File: config.mk
export PLATFORM = asap7
export DESIGN_NAME = cond_exec_stage
export DESIGN_NICKNAME = d
export VERILOG_FILES = /design/src/rtl/cond_exec_stage.sv
export SDC_FILE = /design/constraint.sdc
export NUM_CORES = 1
export LEC_CHECK = 0
export BUFFER_PORTS_ARGS = -buffer_cell BUFx2_ASAP7_75t_R
export CAP_MARGIN = 20
export CORE_AREA = 1 1 12.3 12.5
export CORNER = TC
export CTS_BUF_LIST = BUFx8_ASAP7_75t_R
export DETAILED_ROUTE_END_ITERATION = 8
export DIE_AREA = 0 0 13.3 13.5
export PLACE_DENSITY = 0.87
export SYNTH_ARGS = -nofsm -noshare
export SYNTH_HDL_FRONTEND = slang
export SYNTH_SLANG_ARGS = --single-unit
File: constraint.sdc
# times in ps, capacitances in fF
create_clock -name clk -period 553 [get_ports clk]
set_clock_uncertainty 5 [all_clocks]
set_input_delay 55.3 -clock clk [delete_from_list [all_inputs] [get_ports clk]]
set_output_delay 55.3 -clock clk [all_outputs]
set_load 1 [all_outputs]
File: src/rtl/cond_exec_stage.sv
// EX pipeline register with condition-code qualification: annuls failing instructions,
// updates the status flags on retire and counts annulled instructions.
module cond_exec_stage #(
  parameter int COND_LEN = 4,
  parameter int CNT_W    = 16
) (
  input  logic                clk,
  input  logic                rst,
  input  logic                freeze,
  input  logic                flush,
  input  logic                id_valid,
  input  logic [COND_LEN-1:0] id_cond,
  input  logic                id_s,
  input  logic                id_wb_en,
  input  logic                id_mem_r,
  input  logic                id_mem_w,
  input  logic                id_branch,
  input  logic [3:0]          id_dest,
  input  logic [31:0]         id_val1,
  input  logic [31:0]         id_val2,
  input  logic [3:0]          alu_flags,
  input  logic                cond_state,
  output logic [COND_LEN-1:0] ex_cond,
  output logic [3:0]          status_register,
  output logic                ex_valid,
  output logic                ex_wb_en,
  output logic                ex_mem_r,
  output logic                ex_mem_w,
  output logic                ex_branch,
  output logic [3:0]          ex_dest,
  output logic [31:0]         ex_val1,
  output logic [31:0]         ex_val2,
  output logic [CNT_W-1:0]    kill_count
);

  localparam logic [CNT_W-1:0] KILL_MAX = {CNT_W{1'b1}};
  localparam logic [CNT_W-1:0] KILL_ONE = {{(CNT_W-1){1'b0}}, 1'b1};

  logic                valid_r;
  logic [COND_LEN-1:0] cond_r;
  logic                s_r;
  logic                wb_en_r;
  logic                mem_r_r;
  logic                mem_w_r;
  logic                branch_r;
  logic [3:0]          dest_r;
  logic [31:0]         val1_r;
  logic [31:0]         val2_r;
  logic [3:0]          status_r;
  logic [CNT_W-1:0]    kill_r;
  logic                retire_s;

  // An instruction leaves EX on an unfrozen edge or when flushed out from under a freeze.
  assign retire_s = valid_r & (~freeze | flush);

  // EX register: flush clears, freeze holds, otherwise load from ID.
  always_ff @(posedge clk or negedge rst) begin
    if (!rst) begin
      valid_r  <= 1'b0;
      cond_r   <= {COND_LEN{1'b0}};
      s_r      <= 1'b0;
      wb_en_r  <= 1'b0;
      mem_r_r  <= 1'b0;
      mem_w_r  <= 1'b0;
      branch_r <= 1'b0;
      dest_r   <= 4'h0;
      val1_r   <= 32'h0000_0000;
      val2_r   <= 32'h0000_0000;
    end else if (flush) begin
      valid_r  <= 1'b0;
      cond_r   <= {COND_LEN{1'b0}};
      s_r      <= 1'b0;
      wb_en_r  <= 1'b0;
      mem_r_r  <= 1'b0;
      mem_w_r  <= 1'b0;
      branch_r <= 1'b0;
      dest_r   <= 4'h0;
      val1_r   <= 32'h0000_0000;
      val2_r   <= 32'h0000_0000;
    end else if (!freeze) begin
      valid_r  <= id_valid;
      cond_r   <= id_cond;
      s_r      <= id_s;
      wb_en_r  <= id_wb_en;
      mem_r_r  <= id_mem_r;
      mem_w_r  <= id_mem_w;
      branch_r <= id_branch;
      dest_r   <= id_dest;
      val1_r   <= id_val1;
      val2_r   <= id_val2;
    end else begin
      valid_r  <= valid_r;
      cond_r   <= cond_r;
      s_r      <= s_r;
      wb_en_r  <= wb_en_r;
      mem_r_r  <= mem_r_r;
      mem_w_r  <= mem_w_r;
      branch_r <= branch_r;
      dest_r   <= dest_r;
      val1_r   <= val1_r;
      val2_r   <= val2_r;
    end
  end

  // Flags commit only once, at retire, so a frozen instruction re-evaluates against the old flags.
  always_ff @(posedge clk or negedge rst) begin
    if (!rst) begin
      status_r <= 4'b0000;
    end else if (retire_s && s_r && cond_state) begin
      status_r <= alu_flags;
    end else begin
      status_r <= status_r;
    end
  end

  // Saturating count of instructions annulled by a failed condition.
  always_ff @(posedge clk or negedge rst) begin
    if (!rst) begin
      kill_r <= {CNT_W{1'b0}};
    end else if (retire_s && !cond_state && (kill_r != KILL_MAX)) begin
      kill_r <= kill_r + KILL_ONE;
    end else begin
      kill_r <= kill_r;
    end
  end

  assign ex_cond         = cond_r;
  assign status_register = status_r;
  assign kill_count      = kill_r;
  assign ex_valid        = valid_r & cond_state;
  assign ex_wb_en        = valid_r & wb_en_r & cond_state;
  assign ex_mem_r        = valid_r & mem_r_r & cond_state;
  assign ex_mem_w        = valid_r & mem_w_r & cond_state;
  assign ex_branch       = valid_r & branch_r & cond_state;
  assign ex_dest         = dest_r;
  assign ex_val1         = val1_r;
  assign ex_val2         = val2_r;

endmodule

Yosys cells after proc, flatten, opt, wreduce, memory -nomap -nowiden
Cells that the tools add are included.

Bits in registers: 98. Bits in latches: 0. Bits in writable memories: 0. Bits in read-only memories: 0. Output and inout port bits: 97. Logic and storage cells: 52. Memories: 0.

Add/subtract/negate cells: 1. $mul: 0. Div/mod/pow operators: 0. $lt $le $gt $ge: 0. Equality and inequality tests: 2. Shifts and indexed selects: 0. Multiplexer cells: 20. Bitwise logic cells: 12. Reductions and logical operators: 5.

Operators by type and width (count): 2-to-1 mux 32 bit (4); adder 16 x 1 -> 16 bit (second input constant) (1); 2-to-1 mux 4 bit (4); inequality test 16 bit (second input constant) (1); 2-to-1 mux 1 bit (12); AND 1 bit (10); logical AND 1 bit (4); inequality test 2 x 1 -> 1 bit (second input constant) (1); zero test 1 bit (1); inverter 1 bit (1); OR 1 bit (1).

Depth between registers and ports, before layout
Gate-level depths: netlist of the first run.

Depth in word-level cells: 5. Depth in mapped cells: 6.

Worst setup path after synthesis of the first run
Ideal clock, no wire load.

Path type: reg2reg. Start point: register kill_r[1] (netlist: kill_count[1]). End point: register kill_r[2] (netlist: kill_count[2]). Arrival time: 288.8 ps. Required time: 522.5 ps. Slack: 233.7 ps. Stages on the path, launching flop included: 6. Path buffers: 0. Period minus slack after synthesis: 319.3 ps. Cells stage by stage: DFFASRHQNx1 -> OR5x1 -> OR5x2 -> OAI21x1 -> OR3x1 -> XNOR2x1.

Word-level cells in the longest chain between the ends: 2. Elaborated cells between the ends (all ways): 3. Classes of those cells: add/sub (1); eq/ne (1); reduce/logical (1).

Ends and longest elaborated chain: start: declaration (RTL line 50) `logic [CNT_W-1:0] kill_r;`; start signal: assignment (RTL line 119) `kill_r <= {CNT_W{1'b0}};`; start signal: assignment (RTL line 121) `kill_r <= kill_r + KILL_ONE;`; start signal: assignment (RTL line 123) `kill_r <= kill_r;`; parallel branches: the longest is 2 deep, another holds adder 16 x 1 -> 16 bit.

Parallel ways; which one is timed is not known. A chain may end at the register's enable or synchronous reset.

Worst setup path in the final report of the first run
Ends and elaborated chain as after synthesis.

==> results of run 1 <==
[power groups by stage]
| stage | Sequential [uW] | Clock [uW] | Combinational [uW] |
|---|---|---|---|
| after floorplan | 181 | 0 | 64.5 |
| after global placement | 182 | 0 | 100 |
| after detailed placement | 183 | 0 | 101 |
| after CTS | 179 | 143 | 102 |
| after global routing | 180 | 150 | 108 |
| final | 179 | 143 | 102 |
[stage by stage]
| stage | utilization | hold WS, ps |
|---|---|---|
| detailed placement | 0.699 | 58.3 |
| CTS | 0.716 | 17.1 |
| floorplan | - | 29.1 |
| finish | 0.719 | 8.90 |
| global placement | 0.699 | 57.2 |
| global route | 0.719 | 10.5 |
[cells by family after synthesis]
family,count (synthesis),share of synthesized area
flops,98,0.528
xor+xnor,9,0.0217
compound gates,93,0.121
other cells,1,0.000621
buf+inv,123,0.0872
simple gates,191,0.241
[final cells by class]
type,count,area share
Clock inverter,5,0.00382
Sequential cell,98,0.406
Clock buffer,11,0.0210
Timing Repair Buffer,188,0.154
Tie cell,98,0.0468
Tap cell,84,0.0267
Inverter,97,0.0466
Multi-Input combinational cell,293,0.295
[sequential cells by signal, summed over array words and instances (netlist names)]
| register | flops |
|---|---|
| status_register | 4 |
| wb_en_r | 1 |
| s_r | 1 |
| kill_count | 16 |
| ex_val1 | 32 |
| valid_r | 1 |
| ex_dest | 4 |
| mem_w_r | 1 |
| ex_cond | 4 |
| branch_r | 1 |
| mem_r_r | 1 |
| ex_val2 | 32 |
[worst max path at each step]
| stage | startpoint | end | slack, ps | depth (start not counted) |
|---|---|---|---|---|
| floorplan | kill_count[1] | kill_count[2] | 234 | 5 |
| CTS | kill_count[1] | kill_count[2] | 221 | 5 |
| global route | kill_count[1] | kill_count[2] | 209 | 5 |
| detailed placement | freeze | kill_count[3] | 207 | 6 |
| finish | kill_count[1] | kill_count[2] | 217 | 5 |
| global placement | freeze | kill_count[3] | 209 | 6 |
[worst max-delay path, cell delays in order, from the launching register on]
cell and delay, ps:
DFFASRHQNx1 81, OR5x1 59, OR5x2 69, OAI21x1 45
OR3x1 35, XNOR2x1 23
[cells in the mapped netlist (all sizes together)]
master,n,area (um^2)
AND2,154,13.5
DFFASRHQN,98,37.1
INV,97,4.24
AO21,80,7.00
BUF,26,1.90
NOR2,13,1.14
XNOR2,9,1.53
NAND2,6,0.525
OA21,6,0.612
OR4,6,0.642
OR5,5,0.598
OAI21,4,0.467
OR3,4,0.350
OR2,3,0.262
AOI21,2,0.233
AO211,1,0.233
TIEHI,1,0.0437
[per-layer routing]
layer  track usage  part of all wire  vias up
M7               0                 0        -
M6               0                 0        0
M5          0.0411             0.057        0
M4          0.0419              0.12      104
M3           0.200              0.47      414
M2           0.232              0.35     2757
M1               -                 -     1981
[cells in the final DEF, fill, tap and decap left out]
cell type	count
BUFx16f	1
DFFASRHQNx1	98
INVx3	3
BUFx3	4
OAI21x1	4
BUFx8	11
AND2x2	154
XNOR2x2	3
AOI21x1	2
OR5x2	1
TIEHIx1	98
OR4x2	2
INVx1	96
NAND2x1	6
OR3x1	4
BUFx2	182
OR2x2	3
INVx2	2
BUFx6f	1
OR5x1	4
INVx4	1
OR4x1	4
XNOR2x1	6
AO211x2	1
AO21x1	80
NOR2x1	13
OA21x2	6
==> metrics.md, run 1 <==
| Metric | Value |
|---|---|
| Switching pwr | about 130 uW |
| Hpwl dp | 1130 um |
| Fin crit share | 0.607 |
| Mean post-synth cell area | around 0.14 um^2 |
| Largest net degree at the start of global routing | 79 |
| Fraction of layout cells with a size suffix above 1 | 0.475 |
| Peak VDD IR | 0.00346 V |
| Worst setup margin | 217 ps |
| Register-to-Register Setup Slack | 217 ps |
| Critical path required time | 587 ps |
| Routed length on M4 | 179 um |
| DRC violations left | 0 |
| Placed instance count | 857 |
| RSZ-0062 raised after global routing | no |
| GR Overflow Total | 0 |
| Power per Cell Area | 4630 nW/um^2 |
| CP Max Fanout | 8 |
| Arrival time at the worst endpoint | ~370 ps |
| CP endpoint kind | flop |
| Final GP Congestion | 0.545 |
| Maxcap violations | 0 |
| Clk Latency, worst-skew pair | 56 ps |
| DRT Pass-1 Iters | 3 |
| Root buffer cell | BUFx8 |
| Clock tree buffer depth | 2 |
| Register area share after synthesis | 0.528 |
| H-tree depth | 3 |
| Place WS | approximately 210 ps |
| Non-Filler Instances | 874 |
| Vias | between 5000 and 6000 |
| Worst setup SP type | flop |
| Post-layout min period | 336 ps |
| P_leak | approximately 0.068 uW |
| Synthesized flop and latch total | 98 |
| Die footprint | 180 um^2 |
| Reg-to-reg endpoint | kill_count[2] |
| Slew headroom | 0.541 |
| Post-CTS sizing | 0 |
| Clock Power Share | 0.337 |
| Die width | roughly 13 um |
| First-pass GRT wire length | about 2400 um |
| Ant. Diodes | 0 |
| Placed instance area | about 89 um^2 |
| Die height | between 10 and 15 um |
| IO Count | approximately 180 |
| Reg2Reg Depth | 5 |
| Hold-fix buffers, CTS | 0 |
| Multi-input logic area | roughly 27 um^2 |
| Initial Util | 0.553 |
| CTS tree | done |
| P_int | 290 uW |
| Row count | 42 |
| Sequential power share | 0.422 |
| Net Sw Frac | 0.315 |
| Synth-to-Final Area Change | 30.1% |
| Tightest Pin Transition | 147 ps |
| Worst-path clk slew | 19 ps |
| YS warnings | 1 |
| M3 wire len | between 700 and 800 um |
| Mapped Area | 70.4 um^2 |
| Number of buffers created by CTS | 9 |
| Comb power frac | 0.241 |
| Hold Path Class | primary input to async pin |
| Setup repair bufs after CTS | 0 |
| Final antenna-violating net count | 0 |
| Routed wire length | between 1500 and 2000 um |
| Pins Over Slew Limit | 0 |
| Mapped Cells | 515 |
| Fin. Hold Viols | 0 |
| Layout Nets | around 870 |
| # clock sinks | slightly below 100 |
| Sequential cell area | 37.1 um^2 |
| Drt via density | ~6.0 |
| CP Class | flop to flop |
| Endpoints failing setup | 0 |
| IO buf count | 183 |
| Fin area | 91.6 um^2 |
| Total power | ~420 uW |
| Status | completed |
| Total track usage | 0.104 |
| Number of global-route vias before repair | 5092 |
| Distinct cell type count after synthesis | 20 |
| Core footprint | about 130 um^2 |
| Wl on M2 | 533 um |
| Reg-to-reg startpoint | kill_count[1] |
| Setup_tns | 0 ps |
| Wirelength per Cell | 1.74 um |
| Fmax | 2980 MHz |
| Number of fill cells | roughly 660 |
| Detailed Route Iter0 Violations | 170 |
Power figures use the tool's default switching activity.
==> run 2: changes to the inputs <==
--- a/config.mk
+++ b/config.mk
@@ -7,12 +7,12 @@
 export LEC_CHECK = 0
 export BUFFER_PORTS_ARGS = -buffer_cell BUFx2_ASAP7_75t_R
 export CAP_MARGIN = 20
-export CORE_AREA = 1 1 12.3 12.5
+export CORE_AREA = 1 1 12.7 12.9
 export CORNER = TC
 export CTS_BUF_LIST = BUFx8_ASAP7_75t_R
 export DETAILED_ROUTE_END_ITERATION = 8
-export DIE_AREA = 0 0 13.3 13.5
-export PLACE_DENSITY = 0.87
+export DIE_AREA = 0 0 13.7 13.9
+export PLACE_DENSITY = 0.82
 export SYNTH_ARGS = -nofsm -noshare
 export SYNTH_HDL_FRONTEND = slang
 export SYNTH_SLANG_ARGS = --single-unit
==> constraint.sdc (replaced) <==
# times in ps, capacitances in fF
create_clock -name clk -period 315 [get_ports clk]
set_clock_uncertainty 5 [all_clocks]
set_input_delay 31.5 -clock clk [delete_from_list [all_inputs] [get_ports clk]]
set_output_delay 31.5 -clock clk [all_outputs]
set_load 1 [all_outputs]
==> run 2 against run 1 <==
Against the previous run: sequential share of layout area decreased by 0.50 points; die area increased by 6.1%; routed wire length decreased by 1.4%; critical path type unchanged; critical endpoint is now kill_count[14]; largest power group unchanged.
==> metrics.md, run 2 (synthesis results as in run 1) <==
| Metric | Value |
|---|---|
| Clock tree buffer depth | 2 (unchanged) |
| Die height | 13.9 um (was 13.5 um) |
| Maxcap violations | 0 (unchanged) |
| H-tree depth | 3 (unchanged) |
| Detailed Route Iter0 Violations | 118 (was 170) |
| Die width | 13.7 um (was 13.3 um) |
| Routed wire length | 1500 um (was 1520 um) |
| Post-CTS sizing | 0 (unchanged) |
| Tightest Pin Transition | 249 ps (was 147 ps) |
| Post-layout min period | 313 ps (was 336 ps) |
| Clk Latency, worst-skew pair | 54 ps (was 56 ps) |
| Placed instance count | 871 (was 857) |
| Total track usage | 0.0965 (was 0.104) |
| Endpoints failing setup | 0 (unchanged) |
| Core footprint | 135 um^2 (was 127 um^2) |
| Total power | 737 uW (was 424 uW) |
| CP Max Fanout | 4 (was 8) |
| Slew headroom | 0.222 (was 0.541) |
| Fmax | 3200 MHz (was 2980 MHz) |
| First-pass GRT wire length | 2420 um (was 2410 um) |
| Worst setup margin | 2.30 ps (was 217 ps) |
| Layout Nets | 890 (was 872) |
| Reg2Reg Depth | 5 (unchanged) |
| Root buffer cell | BUFx8 (unchanged) |
| Sequential cell area | 37.1 um^2 (unchanged) |
| Number of buffers created by CTS | 9 (unchanged) |
| IO Count | 184 (unchanged) |
| Register-to-Register Setup Slack | 2 ps (was 217 ps) |
| Drt via density | 5.89 (was 6.01) |
| Hpwl dp | 1110 um (was 1130 um) |
| Wl on M2 | 556 um (was 533 um) |
| Non-Filler Instances | 893 (was 874) |
| Final antenna-violating net count | 0 (unchanged) |
| Critical path required time | 348 ps (was 587 ps) |
| Pins Over Slew Limit | 0 (unchanged) |
| Final GP Congestion | 0.570 (was 0.545) |
| Initial Util | 0.520 (was 0.553) |
| M3 wire len | 677 um (was 721 um) |
| Core Util, Final | 0.685 (was 0.719) |
| Fraction of layout cells with a size suffix above 1 | 0.483 (was 0.475) |
| Fin crit share | 0.993 (was 0.607) |
| Commonest non-fill, non-tap cells in the layout | BUFx2 (187), AND2x2 (154), INVx1 (98), DFFASRHQNx1 (98), TIEHIx1 (98) (was BUFx2 (182), AND2x2 (154), DFFASRHQNx1 (98), TIEHIx1 (98), INVx1 (96)) |
| Worst setup SP type | flop (unchanged) |
| IO buf count | 183 (unchanged) |
| Commonest non-fill, non-tap cell in the layout | BUFx2 (unchanged) |
| Peak VDD IR | 0.00363 V (was 0.00346 V) |
| Synth-to-Final Area Change | 31.7% (was 30.1%) |
| Routed length on M4 | 180 um (was 179 um) |
| Status | completed (unchanged) |
| DRC violations left | 0 (unchanged) |
| Wirelength per Cell | 1.68 um (was 1.74 um) |
| Power per Cell Area | 7950 nW/um^2 (was 4630 nW/um^2) |
| Reg-to-reg endpoint | kill_count[14] (was kill_count[2]) |
| Setup_tns | 0 ps (unchanged) |
| GR Overflow Total | 0 (unchanged) |
| Row count | 43 (was 42) |
| Ant. Diodes | 0 (unchanged) |
| # clock sinks | 98 (unchanged) |
| DRT Pass-1 Iters | 4 (was 3) |
| Fin. Hold Viols | 0 (unchanged) |
| Vias | 5258 (was 5256) |
| Worst-path clk slew | 19 ps (about the same) |
| Largest net degree at the start of global routing | 99 (was 79) |
| Number of global-route vias before repair | 5108 (was 5092) |
| Hold Path Class | primary input to async pin (unchanged) |
| RSZ-0062 raised after global routing | no (unchanged) |
| CP endpoint kind | flop (unchanged) |
| CP Class | flop to flop (unchanged) |
| Multi-input logic area | 27.1 um^2 (unchanged) |
| P_leak | 0.0699 uW (was 0.0684 uW) |
| CTS tree | done (unchanged) |
| Arrival time at the worst endpoint | 345 ps (was 370 ps) |
| Number of fill cells | 733 (was 658) |
| Die footprint | 190 um^2 (was 180 um^2) |
| Place WS | 2.58 ps (was 207 ps) |
| Reg-to-reg startpoint | kill_count[4] (was kill_count[1]) |
[run 2: cell types whose count changed in the layout (fill, tap and decap cells not counted), sizes merged]
cell | previous run | this run
BUF | 199 | 216
[run 2: through the flow]
step | cell area (um^2) | hold slack (ps)
6_report | 92.7 | 2.24
5_1_grt | 92.7 | 4.69
4_1_cts | 92.5 | 7.05
3_5_place_dp | 90.1 | 54.0
3_3_place_gp | 90.1 | 53.9
2_1_floorplan | 74.6 | 5.34
[run 2: per-layer routing]
metal,part of all wire,track usage,vias up
M6,0,0,0
M7,0,0,-
M1,-,-,2017
M3,0.45,0.175,403
M5,0.057,0.0428,2
M4,0.12,0.0322,98
M2,0.37,0.229,2738
[run 2: critical path: stages (launching register included)]
cell and delay [ps]:
DFFASRHQNx1 63, OR5x1 60, OR5x2 68, BUFx3 25
OR4x1 43, XNOR2x2 32
[run 2: where the power goes]
group          internal [uW]  leakage (uW)  total [uW]  switching [uW]
combinational            105        0.0515         200            95.4
sequential               292        0.0157         307            14.8
clock                    112       0.00264         230             118
total                    509        0.0699         737             228
[run 2: how the worst max path moves through the flow]
stage	start	to	slack (ps)
2_1_floorplan	kill_count[1]	kill_count[7]	-0.9
3_3_place_gp	kill_count[4]	kill_count[7]	11
3_5_place_dp	kill_count[4]	kill_count[2]	3
4_1_cts	kill_count[4]	kill_count[7]	6
5_1_grt	kill_count[4]	kill_count[14]	0.02
6_report	kill_count[4]	kill_count[14]	2
[run 2: area by class of cell]
cell class / instances / share of cell area
flip-flops and latches: 98 / 0.401
multi-input cells: 293 / 0.292
tie cells: 98 / 0.0462
repair buffers: 206 / 0.166
well taps: 86 / 0.0270
inverters: 97 / 0.0461
clock inverters: 5 / 0.00314
clock buffers: 10 / 0.0189
[run 2: timing repair]
item                                   4_1_cts  5_1_grt
hold buffers                                 4        1
endpoints found under the hold margin        4        2
setup endpoints to repair                    0        2
setup buffers                                0        2
==> run 3: changes to the inputs <==
--- a/config.mk
+++ b/config.mk
@@ -10,6 +10,7 @@
 export CORE_AREA = 1 1 12.7 12.9
 export CORNER = TC
 export CTS_BUF_LIST = BUFx8_ASAP7_75t_R
+export CTS_CLUSTER_DIAMETER = 20
 export DETAILED_ROUTE_END_ITERATION = 8
 export DIE_AREA = 0 0 13.7 13.9
 export PLACE_DENSITY = 0.82
==> constraint.sdc (replaced) <==
# times in ps, capacitances in fF
create_clock -name clk -period 290 [get_ports clk]
set_clock_uncertainty 5 [all_clocks]
set_input_delay 29 -clock clk [delete_from_list [all_inputs] [get_ports clk]]
set_output_delay 29 -clock clk [all_outputs]
set_load 1 [all_outputs]
==> run 3 against run 2 <==
Against the previous run: the flow now finishes with violations (setup timing); cell area increased by 1.3%; sequential cell count is the same; routed wire length is 0.33% higher; count of clock-buffer cells in the layout is 1 higher; sequential power rose by 7.8%; combinational power grew 14%; non-clock buffer count up 11; hold slack better by 2.6 ps; critical endpoint is now kill_count[2].
==> metrics.md, run 3 (synthesis results as in run 1) <==
| Metric | Value |
|---|---|
| Status | finished, violations left (was completed) |
| Failing checks | setup timing |
| Hold Path Class | primary input to flop (was primary input to async pin) |
| Routed length on M4 | 181 um (was 180 um) |
| Global-route M3 utilization | 0.183 (was 0.175) |
| Most Used Layer, Global Route | M2 (unchanged) |
| Worst setup SP type | flop (unchanged) |
| Drt via density | 5.90 (was 5.89) |
| Initial Util | 0.520 (unchanged) |
| Row count | 43 (unchanged) |
| Die height | 13.9 um (unchanged) |
| # clock sinks | 98 (unchanged) |
| Core footprint | 135 um^2 (unchanged) |
| CP Max Fanout | 7 (was 4) |
| Place WS | -15.3 ps (was 2.58 ps) |
| Ant. Diodes | 0 (unchanged) |
| Clk Latency, worst-skew pair | 55 ps (was 54 ps) |
| Fin crit share | 1.04 (was 0.993) |
| Setup crit start | kill_count[4] (unchanged) |
| Placed instance count | 878 (was 871) |
| Clock tree buffer depth | 2 (unchanged) |
| Register-to-Register Setup Slack | -10 ps (was 2 ps) |
| First-pass GRT wire length | 2450 um (was 2420 um) |
| Synth-to-Final Area Change | 33.5% (was 31.7%) |
| Routed wire length | 1510 um (was 1500 um) |
| Power per Cell Area | 8800 nW/um^2 (was 7950 nW/um^2) |
| Reg-to-reg endpoint | kill_count[2] (was kill_count[14]) |
| Pins Over Slew Limit | 0 (unchanged) |
| Non-Filler Instances | 905 (was 893) |
| Reg-to-reg startpoint | kill_count[4] (unchanged) |
| Vias | 5338 (was 5258) |
| Fin. Hold Viols | 0 (unchanged) |
| Fraction of layout cells with a size suffix above 1 | 0.496 (was 0.483) |
| CTS tree | done (unchanged) |
| Reg2Reg Depth | 5 (unchanged) |
| Arrival time at the worst endpoint | 331 ps (was 345 ps) |
| Commonest non-fill, non-tap cell in the layout | BUFx2 (unchanged) |
| Final antenna-violating net count | 0 (unchanged) |
| Total track usage | 0.0975 (was 0.0965) |
| P_leak | 0.0720 uW (was 0.0699 uW) |
| Root buffer cell | BUFx8 (unchanged) |
| Commonest non-fill, non-tap cells in the layout | BUFx2 (188), AND2x2 (154), DFFASRHQNx1 (98), TIEHIx1 (98), INVx1 (94) (was BUFx2 (187), AND2x2 (154), INVx1 (98), DFFASRHQNx1 (98), TIEHIx1 (98)) |
| Largest net degree at the start of global routing | 52 (was 99) |
| Number of global-route vias before repair | 5199 (was 5108) |
| M3 wire len | 682 um (was 677 um) |
| CP endpoint kind | flop (unchanged) |
| M4 Use GR | 0.0330 (was 0.0322) |
| Maxcap violations | 0 (unchanged) |
| Peak VDD IR | 0.00445 V (was 0.00363 V) |
| IO buf count | 183 (unchanged) |
| Endpoints failing setup | 9 (was 0) |
| Layout Nets | 901 (was 890) |
| IO Count | 184 (unchanged) |
| Wirelength per Cell | 1.66 um (was 1.68 um) |
| Post-layout min period | 300 ps (was 313 ps) |
| DRC violations left | 0 (unchanged) |
| Die footprint | 190 um^2 (unchanged) |
| DRT Pass-1 Iters | 3 (was 4) |
| Slew headroom | 0.598 (was 0.222) |
| Final GP Congestion | 0.569 (was 0.570) |
| Worst setup endpoint | kill_count[2] (was kill_count[14]) |
| Number of fill cells | 694 (was 733) |
| Detailed Route Iter0 Violations | 114 (was 118) |
| Wl on M2 | 550 um (was 556 um) |
| CP Class | flop to flop (unchanged) |
| Die width | 13.7 um (unchanged) |
| Critical path required time | 321 ps (was 348 ps) |
| Hpwl dp | 1140 um (was 1110 um) |
| GR Overflow Total | 0 (unchanged) |
| Worst-path clk slew | 19 ps (about the same) |
| RSZ-0062 raised after global routing | yes (was no) |
| Tightest Pin Transition | 129 ps (was 249 ps) |
| Fmax | 3330 MHz (was 3200 MHz) |
| M2 GRT Util | 0.225 (was 0.229) |
| Worst setup margin | -10.3 ps (was 2.30 ps) |
| Number of buffers created by CTS | 9 (unchanged) |
| H-tree depth | 3 (unchanged) |
[run 3: cell types whose count changed in the layout (fill, tap and decap cells not counted)]
cell    previous run  this run
BUFx2            187       188
BUFx3             17        26
BUFx6f             2         3
INVx2              2         6
INVx1             98        94
BUFx8             10        11
[run 3: worst min-delay path by stage]
stage	end	slack [ps]	depth (start not counted)	startpoint
finish	ex_cond[2]	5	3	id_cond[2]
global route	ex_dest[3]	2	3	id_dest[3]
CTS	ex_val2[9]	3	3	rst
detailed placement	ex_val2[9]	48	2	rst
global placement	ex_val2[5]	48	2	rst
floorplan	branch_r	3	0	rst
[run 3: through the flow]
stage	hold slack, ps	total power [uW]	utilization	cell area, um^2	TNS, ps
global route	1.92	855	0.694	94.0	-116
detailed placement	48.0	559	0.671	90.8	-85.0
CTS	3.02	824	0.691	93.6	-63.0
global placement	48.3	556	0.671	90.8	-36.5
floorplan	2.84	467	-	74.6	-191
finish	4.85	827	0.694	94.0	-54.3
[run 3: power breakdown]
part / internal [uW] / switching [uW]
clock network: 134 / 132
registers: 317 / 14.7
logic: 121 / 107
total: 572 / 254
[run 3: area by class of cell]
class | instances | area (um^2) | area share
clock buffer | 11 | 1.92 | 0.0205
clock inverter | 5 | 0.335 | 0.00357
inverter | 97 | 4.29 | 0.0456
multi-input combinational | 293 | 27.1 | 0.288
sequential | 98 | 37.1 | 0.395
tap | 86 | 2.51 | 0.0267
tie | 98 | 4.29 | 0.0456
timing repair buffer | 217 | 16.4 | 0.175
[run 3: repair_timing]
item / CTS / global route
pin swaps: 7 / 6
hold endpoints to repair: 102 / 2
setup buffers: 2 / 3
gates resized for setup: 1 / 0
setup endpoints to repair: 9 / 14
hold buffers: 5 / 1
[run 3: critical path: stages (launching register included)]
cell	delay (ps)
DFFASRHQNx1	61
OR5x1	59
OR5x2	67
OAI21x1	35
OR3x1	30
XNOR2x1	23
[run 3: layer usage]
metal	part of all wire	vias up
M1	-	2040
M3	0.45	411
M4	0.12	103
M7	0	-
M6	0	0
M2	0.37	2782
M5	0.060	2
